--- src/rtl/regfile_wb_arbiter.sv ---
// Writeback arbiter for the register file's single write port.
// Port 0 (single-cycle ALU) wins by default. Port 1 (long-latency unit) gains
// priority after MAX_WAIT consecutive held-off cycles. A pending-write
// scoreboard tracks the destinations of in-flight long-latency ops so that
// decode can stall on RAW/WAW hazards.
module regfile_wb_arbiter #(
   parameter int XLEN     = 32,
   parameter int REG_W    = 5,
   parameter int MAX_WAIT = 4
) (
   input  logic             clk,
   input  logic             reset,
   input  logic             p0_valid,
   output logic             p0_ready,
   input  logic [REG_W-1:0] p0_rd,
   input  logic [XLEN-1:0]  p0_data,
   input  logic             p1_valid,
   output logic             p1_ready,
   input  logic [REG_W-1:0] p1_rd,
   input  logic [XLEN-1:0]  p1_data,
   input  logic             issue_valid,
   output logic             issue_ready,
   input  logic [REG_W-1:0] issue_rd,
   input  logic [REG_W-1:0] q_rs1,
   input  logic [REG_W-1:0] q_rs2,
   input  logic [REG_W-1:0] q_rd,
   output logic             hazard,
   output logic             wr_en,
   output logic [REG_W-1:0] wr_rd,
   output logic [XLEN-1:0]  wr_data
);

   localparam int NREG  = 1 << REG_W;
   localparam int CNT_W = 4;
   localparam logic [CNT_W-1:0] WAIT_MAX = CNT_W'(MAX_WAIT);

   logic [CNT_W-1:0] wait_cnt;
   logic             starve;
   logic             p0_acc;
   logic             p1_acc;
   logic             wr_src;
   logic [NREG-1:0]  pending;
   logic [NREG-1:0]  pending_nxt;

   // Arbitration, issue gating and hazard query are pure functions of current state.
   always_comb begin
      starve      = (wait_cnt == WAIT_MAX);
      p0_ready    = !(p1_valid && starve);
      p1_ready    = !p0_valid || starve;
      p0_acc      = p0_valid && p0_ready;
      p1_acc      = p1_valid && p1_ready;
      issue_ready = (issue_rd == '0) || !pending[issue_rd];
      hazard      = ((q_rs1 != '0) && pending[q_rs1]) ||
                    ((q_rs2 != '0) && pending[q_rs2]) ||
                    ((q_rd  != '0) && pending[q_rd]);
   end

   // Port 1 held off: count up to MAX_WAIT; any port 1 accept or idle cycle restarts.
   always_ff @(posedge clk or negedge reset) begin
      if (!reset) begin
         wait_cnt <= '0;
      end else if (p1_valid && !p1_ready) begin
         if (wait_cnt != WAIT_MAX)
            wait_cnt <= wait_cnt + CNT_W'(1);
      end else begin
         wait_cnt <= '0;
      end
   end

   // Register the accepted write; rd==0 is consumed without raising wr_en.
   always_ff @(posedge clk or negedge reset) begin
      if (!reset) begin
         wr_en   <= 1'b0;
         wr_rd   <= '0;
         wr_data <= '0;
         wr_src  <= 1'b0;
      end else if (p0_acc) begin
         wr_en   <= (p0_rd != '0);
         wr_rd   <= p0_rd;
         wr_data <= p0_data;
         wr_src  <= 1'b0;
      end else if (p1_acc) begin
         wr_en   <= (p1_rd != '0);
         wr_rd   <= p1_rd;
         wr_data <= p1_data;
         wr_src  <= 1'b1;
      end else begin
         wr_en   <= 1'b0;
      end
   end

   // Next scoreboard: clear on a port 1 register-file write, set on dispatch.
   always_comb begin
      pending_nxt = pending;
      if (wr_en && wr_src)
         pending_nxt[wr_rd] = 1'b0;
      if (issue_valid && issue_ready && (issue_rd != '0))
         pending_nxt[issue_rd] = 1'b1;
      pending_nxt[0] = 1'b0;
   end

   // Scoreboard state.
   always_ff @(posedge clk or negedge reset) begin
      if (!reset)
         pending <= '0;
      else
         pending <= pending_nxt;
   end

endmodule

--- config.mk ---
export PLATFORM = asap7
export DESIGN_NAME = regfile_wb_arbiter
export DESIGN_NICKNAME = d
export VERILOG_FILES = /design/src/rtl/regfile_wb_arbiter.sv
export SDC_FILE = /design/constraint.sdc
export NUM_CORES = 1
export LEC_CHECK = 0
export ABC_AREA = 1
export BUFFER_PORTS_ARGS = -buffer_cell BUFx2_ASAP7_75t_R
export CORE_MARGIN = 1
export CORE_UTILIZATION = 25
export CORNER = TC
export CTS_BUF_LIST = BUFx16f_ASAP7_75t_R
export DETAILED_ROUTE_END_ITERATION = 8
export HOLD_SLACK_MARGIN = 15.0
export PLACE_DENSITY_LB_ADDON = 0.15
export SYNTH_ARGS = -nofsm -noshare
export SYNTH_HDL_FRONTEND = slang
export SYNTH_SLANG_ARGS = --single-unit
--- constraint.sdc ---
# times in ps, capacitances in fF
create_clock -name clk -period 370 [get_ports clk]
set_input_delay 37 -clock clk [delete_from_list [all_inputs] [get_ports clk]]
set_output_delay 37 -clock clk [all_outputs]
set_load 0.5 [all_outputs]
--- asap7_excerpts/config.mk ---
# Excerpt of asap7/config.mk
# A value set with ?= is a default, which the design's own settings replace.
export DONT_USE_CELLS          = *x1p*_ASAP7* *xp*_ASAP7*
export DONT_USE_CELLS          += SDF* ICG*
export PLACE_DENSITY ?= 0.60
export MIN_ROUTING_LAYER       ?= M2
export MIN_CLK_ROUTING_LAYER   ?= M4
export MAX_ROUTING_LAYER       ?= M7
--- asap7_excerpts/tech.lef ---
# Excerpt of asap7/lef/asap7_tech_1x_201209.lef
LAYER M1
  TYPE ROUTING ;
  DIRECTION VERTICAL ;
  PITCH 0.036 ;
  WIDTH 0.018 ;
END M1
LAYER M2
  TYPE ROUTING ;
  DIRECTION HORIZONTAL ;
  WIDTH 0.018 ;
  PITCH 0.045 0.036 ;
END M2
LAYER M3
  TYPE ROUTING ;
  DIRECTION VERTICAL ;
  PITCH 0.036 ;
  WIDTH 0.018 ;
END M3
LAYER M4
  TYPE ROUTING ;
  DIRECTION HORIZONTAL ;
  PITCH 0.048 ;
  WIDTH 0.024 ;
END M4
LAYER M5
  TYPE ROUTING ;
  DIRECTION VERTICAL ;
  PITCH 0.048 ;
  WIDTH 0.024 ;
END M5
LAYER M6
  TYPE ROUTING ;
  DIRECTION HORIZONTAL ;
  PITCH 0.064 ;
  WIDTH 0.032 ;
END M6
LAYER M7
  TYPE ROUTING ;
  DIRECTION VERTICAL ;
  PITCH 0.064 ;
  WIDTH 0.032 ;
  TYPE ROUTING ;
  DIRECTION VERTICAL ;
END M7
# Excerpt of asap7/lef/asap7sc7p5t_28_R_1x_220121a.lef
SITE asap7sc7p5t
  CLASS CORE ;
  SIZE 0.054 BY 0.270 ;
END asap7sc7p5t
--- asap7_excerpts/setRC.tcl ---
# Excerpt of asap7/setRC.tcl
# kohm/um and fF/um, for estimates until the routed wires are extracted.
set_layer_rc -layer M2 -resistance 4.62311E-02 -capacitance 1.84542E-01
set_layer_rc -layer M3 -resistance 3.63251E-02 -capacitance 1.53955E-01
set_layer_rc -layer M4 -resistance 2.03083E-02 -capacitance 1.89434E-01
set_layer_rc -layer M5 -resistance 1.93005E-02 -capacitance 1.71593E-01
set_layer_rc -layer M6 -resistance 1.18619E-02 -capacitance 1.76146E-01
set_layer_rc -layer M7 -resistance 1.25311E-02 -capacitance 1.47030E-01
set_wire_rc -signal -resistance 3.23151E-02 -capacitance 1.73323E-01
set_wire_rc -clock -resistance 5.13971E-02 -capacitance 1.44549E-01
--- asap7_excerpts/cells.lib ---
/* An excerpt, not the whole library; the values are those that the flow read. It holds, for a
   selection of cell families, the type with the most instances after synthesis. It also covers part
   of the worst setup path after layout. Delay tables are given for some arcs of that path. All
   files have the units and conditions of the first. Everything else is left out. */
/* asap7/lib/NLDM/asap7sc7p5t_AO_RVT_TT_nldm_211120.lib.gz */
library (asap7sc7p5t_AO_RVT_TT_nldm_211120) {
  delay_model : table_lookup;
  capacitive_load_unit (1,ff);
  leakage_power_unit : "1pW";
  time_unit : "1ps";
  voltage_unit : "1V";
  nom_temperature : 25;
  nom_voltage : 0.7;
  operating_conditions (PVT_0P7V_25C) {
    process : 1;
    temperature : 25;
    voltage : 0.7;
  }
  cell (AO21x1_ASAP7_75t_R) {
    area : 0.08748;
    leakage_power () {
      value : 121.333;
    }
    pin (Y) {
      direction : output;
      function : "(A1 * A2) + (B)";
    }
    pin (A1) {
      direction : input;
      capacitance : 0.556025;
    }
    pin (A2) {
      direction : input;
      capacitance : 0.57002;
    }
    pin (B) {
      direction : input;
      capacitance : 0.570737;
    }
  }
}
/* asap7/lib/NLDM/asap7sc7p5t_INVBUF_RVT_TT_nldm_220122.lib.gz */
library (asap7sc7p5t_INVBUF_RVT_TT_nldm_211120) {
  lu_table_template (delay_template_7x7_x1) {
    variable_1 : input_net_transition;
    variable_2 : total_output_net_capacitance;
  }
  cell (BUFx2_ASAP7_75t_R) {
    area : 0.0729;
    pin (Y) {
      direction : output;
      function : "A";
      timing () {
        related_pin : "A";
        timing_sense : positive_unate;
        timing_type : combinational;
        cell_rise (delay_template_7x7_x1) {
          index_1 ("5, 10, 20, 40, 80, 160, 320");
          index_2 ("1.44, 2.88, 5.76, 11.52, 23.04, 46.08, 92.16");
          values ( \
            "17.1391, 20.4947, 26.5415, 38.1179, 60.9729, 106.576, 197.685", \
            "18.9382, 22.2233, 28.3809, 39.8884, 62.7182, 108.327, 199.436", \
            "22.2077, 25.515, 31.5351, 43.0399, 65.9169, 111.526, 202.637", \
            "27.6291, 31.04, 37.1229, 48.6769, 71.4952, 117.088, 208.215", \
            "34.9755, 38.488, 44.615, 56.2311, 79.1033, 124.755, 215.846", \
            "44.65, 48.4698, 54.6971, 66.3408, 89.2373, 135.164, 226.117", \
            "56.8816, 61.3067, 67.9985, 79.7046, 102.412, 148.057, 239.265" \
          );
        }
      }
    }
    pin (A) {
      direction : input;
      capacitance : 0.534279;
    }
  }
  cell (INVx1_ASAP7_75t_R) {
    area : 0.04374;
    leakage_power () {
      value : 51.1588;
    }
    pin (Y) {
      direction : output;
      function : "!A";
    }
    pin (A) {
      direction : input;
      capacitance : 0.619928;
    }
  }
}
/* asap7/lib/NLDM/asap7sc7p5t_OA_RVT_TT_nldm_211120.lib.gz */
library (asap7sc7p5t_OA_RVT_TT_nldm_211120) {
  cell (OAI21x1_ASAP7_75t_R) {
    area : 0.11664;
    leakage_power () {
      value : 140.085;
    }
    pin (Y) {
      direction : output;
      function : "(!A1 * !A2) + (!B)";
    }
    pin (A1) {
      direction : input;
      capacitance : 1.1124;
    }
    pin (A2) {
      direction : input;
      capacitance : 0.952497;
    }
    pin (B) {
      direction : input;
      capacitance : 1.25069;
    }
  }
}
/* asap7/lib/NLDM/asap7sc7p5t_SEQ_RVT_TT_nldm_220123.lib */
library (asap7sc7p5t_SEQ_RVT_TT_nldm_220123) {
  cell (DFFASRHQNx1_ASAP7_75t_R) {
    area : 0.37908;
    leakage_power () {
      value : 288.555;
    }
    pin (QN) {
      direction : output;
      function : "IQN";
    }
    pin (CLK) {
      direction : input;
      capacitance : 0.462899;
    }
    pin (D) {
      direction : input;
      capacitance : 0.561679;
    }
    pin (RESETN) {
      direction : input;
      capacitance : 0.73979;
    }
    pin (SETN) {
      direction : input;
      capacitance : 1.07945;
    }
    ff (IQN,IQNN) {
      clear : "!SETN";
      clocked_on : "CLK";
      next_state : "!D";
      preset : "!RESETN";
    }
  }
}
/* asap7/lib/NLDM/asap7sc7p5t_SIMPLE_RVT_TT_nldm_211120.lib.gz */
library (asap7sc7p5t_SIMPLE_RVT_TT_nldm_211120) {
  lu_table_template (delay_template_7x7_x1) {
    variable_1 : input_net_transition;
    variable_2 : total_output_net_capacitance;
  }
  cell (NAND2x1_ASAP7_75t_R) {
    area : 0.08748;
    leakage_power () {
      value : 91.2355;
    }
    pin (Y) {
      direction : output;
      function : "(!A) + (!B)";
    }
    pin (A) {
      direction : input;
      capacitance : 0.990183;
    }
    pin (B) {
      direction : input;
      capacitance : 0.990331;
    }
  }
  cell (NAND3x1_ASAP7_75t_R) {
    area : 0.16038;
    pin (Y) {
      direction : output;
      function : "(!A) + (!B) + (!C)";
      timing () {
        related_pin : "C";
        timing_sense : negative_unate;
        timing_type : combinational;
        cell_rise (delay_template_7x7_x1) {
          index_1 ("5, 10, 20, 40, 80, 160, 320");
          index_2 ("0.72, 1.44, 2.88, 5.76, 11.52, 23.04, 46.08");
          values ( \
            "14.3308, 17.3499, 23.2327, 34.827, 57.7719, 103.452, 194.66", \
            "15.9856, 19.0814, 24.9986, 36.5961, 59.5413, 105.156, 196.358", \
            "19.6811, 22.6392, 28.6298, 40.2917, 63.1723, 108.762, 199.952", \
            "26.6235, 30.1082, 36.1532, 47.869, 70.7125, 116.105, 207.285", \
            "36.7988, 41.532, 49.5741, 63.0494, 86.2338, 131.619, 222.094", \
            "51.4997, 57.6009, 69.02, 86.9376, 115.85, 161.586, 252.405", \
            "73.8388, 82.1923, 96.8506, 121.216, 160.537, 220.187, 313.753" \
          );
        }
      }
    }
    pin (A) {
      direction : input;
      capacitance : 1.29358;
    }
    pin (B) {
      direction : input;
      capacitance : 1.26033;
    }
    pin (C) {
      direction : input;
      capacitance : 1.208;
    }
  }
}
* Cells and area after synthesis, for the excerpt's cell types *
cells by type
  cell type         number  area of all instances (µm²)
  OAI21x1           87      10.148
  INVx1             82      3.587
  DFFASRHQNx1       74      28.052
  NAND2x1           72      6.299
  AO21x1            63      5.511
  BUFx2             36      2.624
  NAND3x1           1       0.160
  other types (23)  235     26.608
  total             650     82.989

* Cell delays on the worst setup path of the routed design *
Loads are pin plus wire capacitance. Wire resistance can move a delay away from a plain table lookup.

launch
  kind = register to output
  launch clock arrival = 47.6 ps

arc by arc
  cell type    pins       transitions   input wire delay (ps)  slew at the input (ps)  fanout  load capacitance (fF)  cell delay (ps)
  DFFASRHQNx1  CLK -> QN  rise -> fall  0.0                    11.1                    4       4.73                   77.5
  INVx1        A -> Y     fall -> rise  0.8                    53.4                    2       3.45                   34.0
  OA21x2       A1 -> Y    rise -> rise  0.6                    43.1                    1       1.33                   31.7
  OAI21x1      B -> Y     rise -> fall  0.1                    13.7                    1       1.08                   11.9
  AOI21x1      A2 -> Y    fall -> rise  0.1                    18.3                    1       1.12                   15.3
  NAND2x1      A -> Y     rise -> fall  0.1                    19.4                    1       1.10                   11.8
  NAND2x1      A -> Y     fall -> rise  0.1                    12.7                    1       1.02                   14.3
  NAND2x1      B -> Y     rise -> fall  0.1                    16.2                    1       1.63                   12.5
  NAND3x1      C -> Y     fall -> rise  0.3                    15.4                    1       0.57                   17.3
  BUFx2        A -> Y     rise -> rise  0.0                    18.6                    1       0.65                   19.9

end of the path
  data arrival time = 296.2 ps
  data required time = 333.0 ps
  path slack = 36.8 ps

==> impl_metrics.csv <==
group,metric,value,unit
status,outcome,"finished clean",
worst_setup_path,cp-endpoint,"hazard",
clock_network,htree_levels,3,
clock_network,insertion_delay,49,ps
worst_setup_path,r2r-start,"wait_cnt[0]",
worst_setup_path,critPathMaxFanout,4,
timing,setup_viol,0,
layout,insertedDiodeCount,0,
clock_network,ctsLongestPathBuffers,2,
synth,synth_cell_type_count,30,
synth,synthXorXnorAreaFrac,0.1933,%
worst_setup_path,crit_path_start,"pending[12]",
global_route,grt_first_pass_wirelength,3632,um
worst_setup_path,reg2reg_setup_slack,72,ps
synth,synth_top_cell_area_share,33.80,%
power_and_ir_drop,power_leakage,67.88,nW
worst_setup_path,worst-setup-path-type,"flip-flop to output pin",
power_and_ir_drop,powerDensity,8767,nW/um^2
timing,slew_headroom,51.86,%
clock_network,cts_buffers,9,
worst_setup_path,critPathCaptureType,"output pin",
timing,fin_crit_sh,90.04,%
clock_network,path_clk_slew,11,ps
synth,synthAdderAreaFrac,0,%
die,start_util,25.28,%
die,ios,141,
timing,hold_viol,0,
routing,drt-m2-wl,990,um
worst_setup_path,r2r-end,"wr_data[22]",
routing,dr.pass1.iters,4,
worst_setup_path,cpMostUsedCell,"NAND2x1",
placement,portBuffers,140,
layout,post-route-util,31.25,%
worst_setup_path,max_stage_delay,77,ps
routing,wl,2403,um
synth,yosys.area_share.simple,22.77,%
die,row_count,67,
clock_network,postCtsSetupBuffers,0,
synth,avgSynthCellArea,0.1277,um^2
timing,slew_violations,0,
synth,netlist_top_cells_count,"87 x OAI21x1, 82 x INVx1, 74 x DFFASRHQNx1",
global_route,grt_use_total,7.236,%
synth,ys.flop_type,"DFFASRHQNx1",
job,cap_violations,0,
synth,ys_ff_latch,74,
timing,final.min_clock_period,333.2,ps
clock_network,cts_tree,"built",
die,die_area,408.8,um^2
routing,wl_m3,1087,um
layout,drive_gt1_share,28.41,%
placement,dpl-instance-area,96.74,um^2
worst_setup_path,crit_chain,"INVx1 > OA21x2 > OAI21x1 > AOI21x1 > NAND2x1 > NAND2x1 > NAND2x1 > NAND3x1 > BUFx2",
worst_setup_path,start_kind,"flip-flop",
timing,finalSetupTns,0,ps
layout,postLayoutCellArea,102.6,um^2
routing,num_vias,6627,
synth,synth_area_leaders,"DFFASRHQNx1 34%, OAI21x1 12%, NAND2x1 7.6%",
routing,viasPerCell,6.536,
clock_network,cts-root-buf,"BUFx16f",
synth,synth-compound-area-share,32.54,%
placement,dpl.hpwl,1844,um
worst_setup_path,worstPathRequired,333,ps
synth,synth_most_common_cell,"OAI21x1",
routing,dr.max_layer_used,"M7",
worst_setup_path,path_buf_inv,2,
synth,synth_seq_area_share,33.80,%
synth,yosysTopAreaCell,"DFFASRHQNx1",
timing,grt_setup_unrepaired,"no",
worst_setup_path,slowest_stage,"DFFASRHQNx1",
routing,drc_errors,0,
die,die_w,20.22,um
global_route,grt_overflow,0,
clock_network,clock_sink_count,74,
routing,ant_nets,0,
layout,fin_nets,974,
die,coreArea,328.2,um^2
layout,syn_to_final_growth,23.59,%
synth,synth_comb_area_leader,"compound AO/OA/AOI/OAI gates",
routing,wl_per_cell,2.370,um
routing,dr.first_iter.drc_count,176,
routing,dr_wl_m4,236,um
min_path,min_path_type,"input pin to flip-flop",
synth,synthArstFlopShare,100.0,%
worst_setup_path,crit_arrival,296,ps
timing,max_freq,3.002,GHz
global_route,grt_pass1_vias,6375,
synth,syn_area,82.99,um^2
timing,skew,3.945,ps
timing,tightest_slew,154.0,ps
synth,syn_inst,650,
global_route,grt_max_degree,44,
die,die_y,20.22,um
worst_setup_path,r2r_cells,6,
synth,synth_warnings,1,
min_path,min-delay-start,"p0_rd[1]",
worst_setup_path,worst-path-stages,9,
power_and_ir_drop,ir_worst_vdd,2.697,mV
placement,place.gp.congestion,0.5678,
worst_setup_path,cp_top_family,"flip-flops",
[cell usage in the layout (no fill, tap or decap), drive strengths merged]
cell and instances:
OA21 6, TIEHI 74, AOI22 1, AND3 31, XOR2 1, AO21 63, NOR2 63, NAND3 2
AO32 24, OAI22 8, AND2 21, AOI211 5, NAND2 81, BUF 197, AO221 13, AND4 1
INV 92, AOI21 33, DFFASRHQN 74, OAI21 87, OR5 2, OR3 1
[per-stage QoR]
stage                     setup WS (ps)  total power, W  std cells  hold WS (ps)
after floorplan                   112.7       0.0005352        723         15.84
after global routing              23.50       0.0009347       1014         16.15
after global placement            52.02       0.0006142        965         61.83
after CTS                         31.97       0.0009068       1014         15.28
final                             36.85       0.0008992       1014         17.26
after detailed placement          51.15       0.0006148        965         61.75
[cells by family (layout without fill, tap and decap cells)]
kind of cell,Yosys count,after routing
AO/OA/AOI/OAI,240,240
buffers and inverters,132,289
other,1,74
flip-flops,74,74
AND/OR/NAND/NOR,202,202
XOR/XNOR,1,1
[power by group]
part	leakage [nW]	total [W]	internal (W)	switching, W
sequential	13.6	0.000332	0.000258	0.0000741
clock	5.19	0.000284	0.000174	0.000110
combinational	49.1	0.000283	0.000125	0.000158
[metal layers]
metal  vias to the layer above  global-route usage, %
M7                           -                 0.1795
M6                           6                      0
M5                           6                  2.065
M4                          72                  3.881
M3                         277                  13.47
M2                        3701                  16.00
M1                        2565                      -
[flip-flops by register name, indices dropped and copies added, names as in the netlist]
name and count:
wr_data 32, pending 31, wr_rd 5, wait_cnt 4, wr_en 1, wr_src 1
[how the worst min path moves through the flow]
| stage | end | slack, ps | cells past startpoint |
|---|---|---|---|
| after global routing | wr_rd[1] | 16 | 2 |
| after global placement | wr_data[13] | 62 | 2 |
| after CTS | wr_rd[1] | 15 | 2 |
| after floorplan | pending[10] | 16 | 0 |
| final | wr_rd[1] | 17 | 2 |
| after detailed placement | wr_data[5] | 62 | 2 |
[final cells by class]
| class | instances | area [um^2] |
|---|---|---|
| clock buffer | 9 | 2.887 |
| clock inverter | 7 | 0.5395 |
| fill | 1653 | 225.7 |
| inverter | 85 | 3.849 |
| multi-input combinational | 443 | 46.06 |
| sequential | 74 | 28.05 |
| tap | 134 | 3.907 |
| tie | 74 | 3.237 |
| timing repair buffer | 188 | 14.04 |
[repair_timing]
action	CTS	global route
resized for setup	0	0
hold buffers	33	0
endpoints found under the hold margin	36	0
Note: power is estimated with default switching activity, not from simulation.
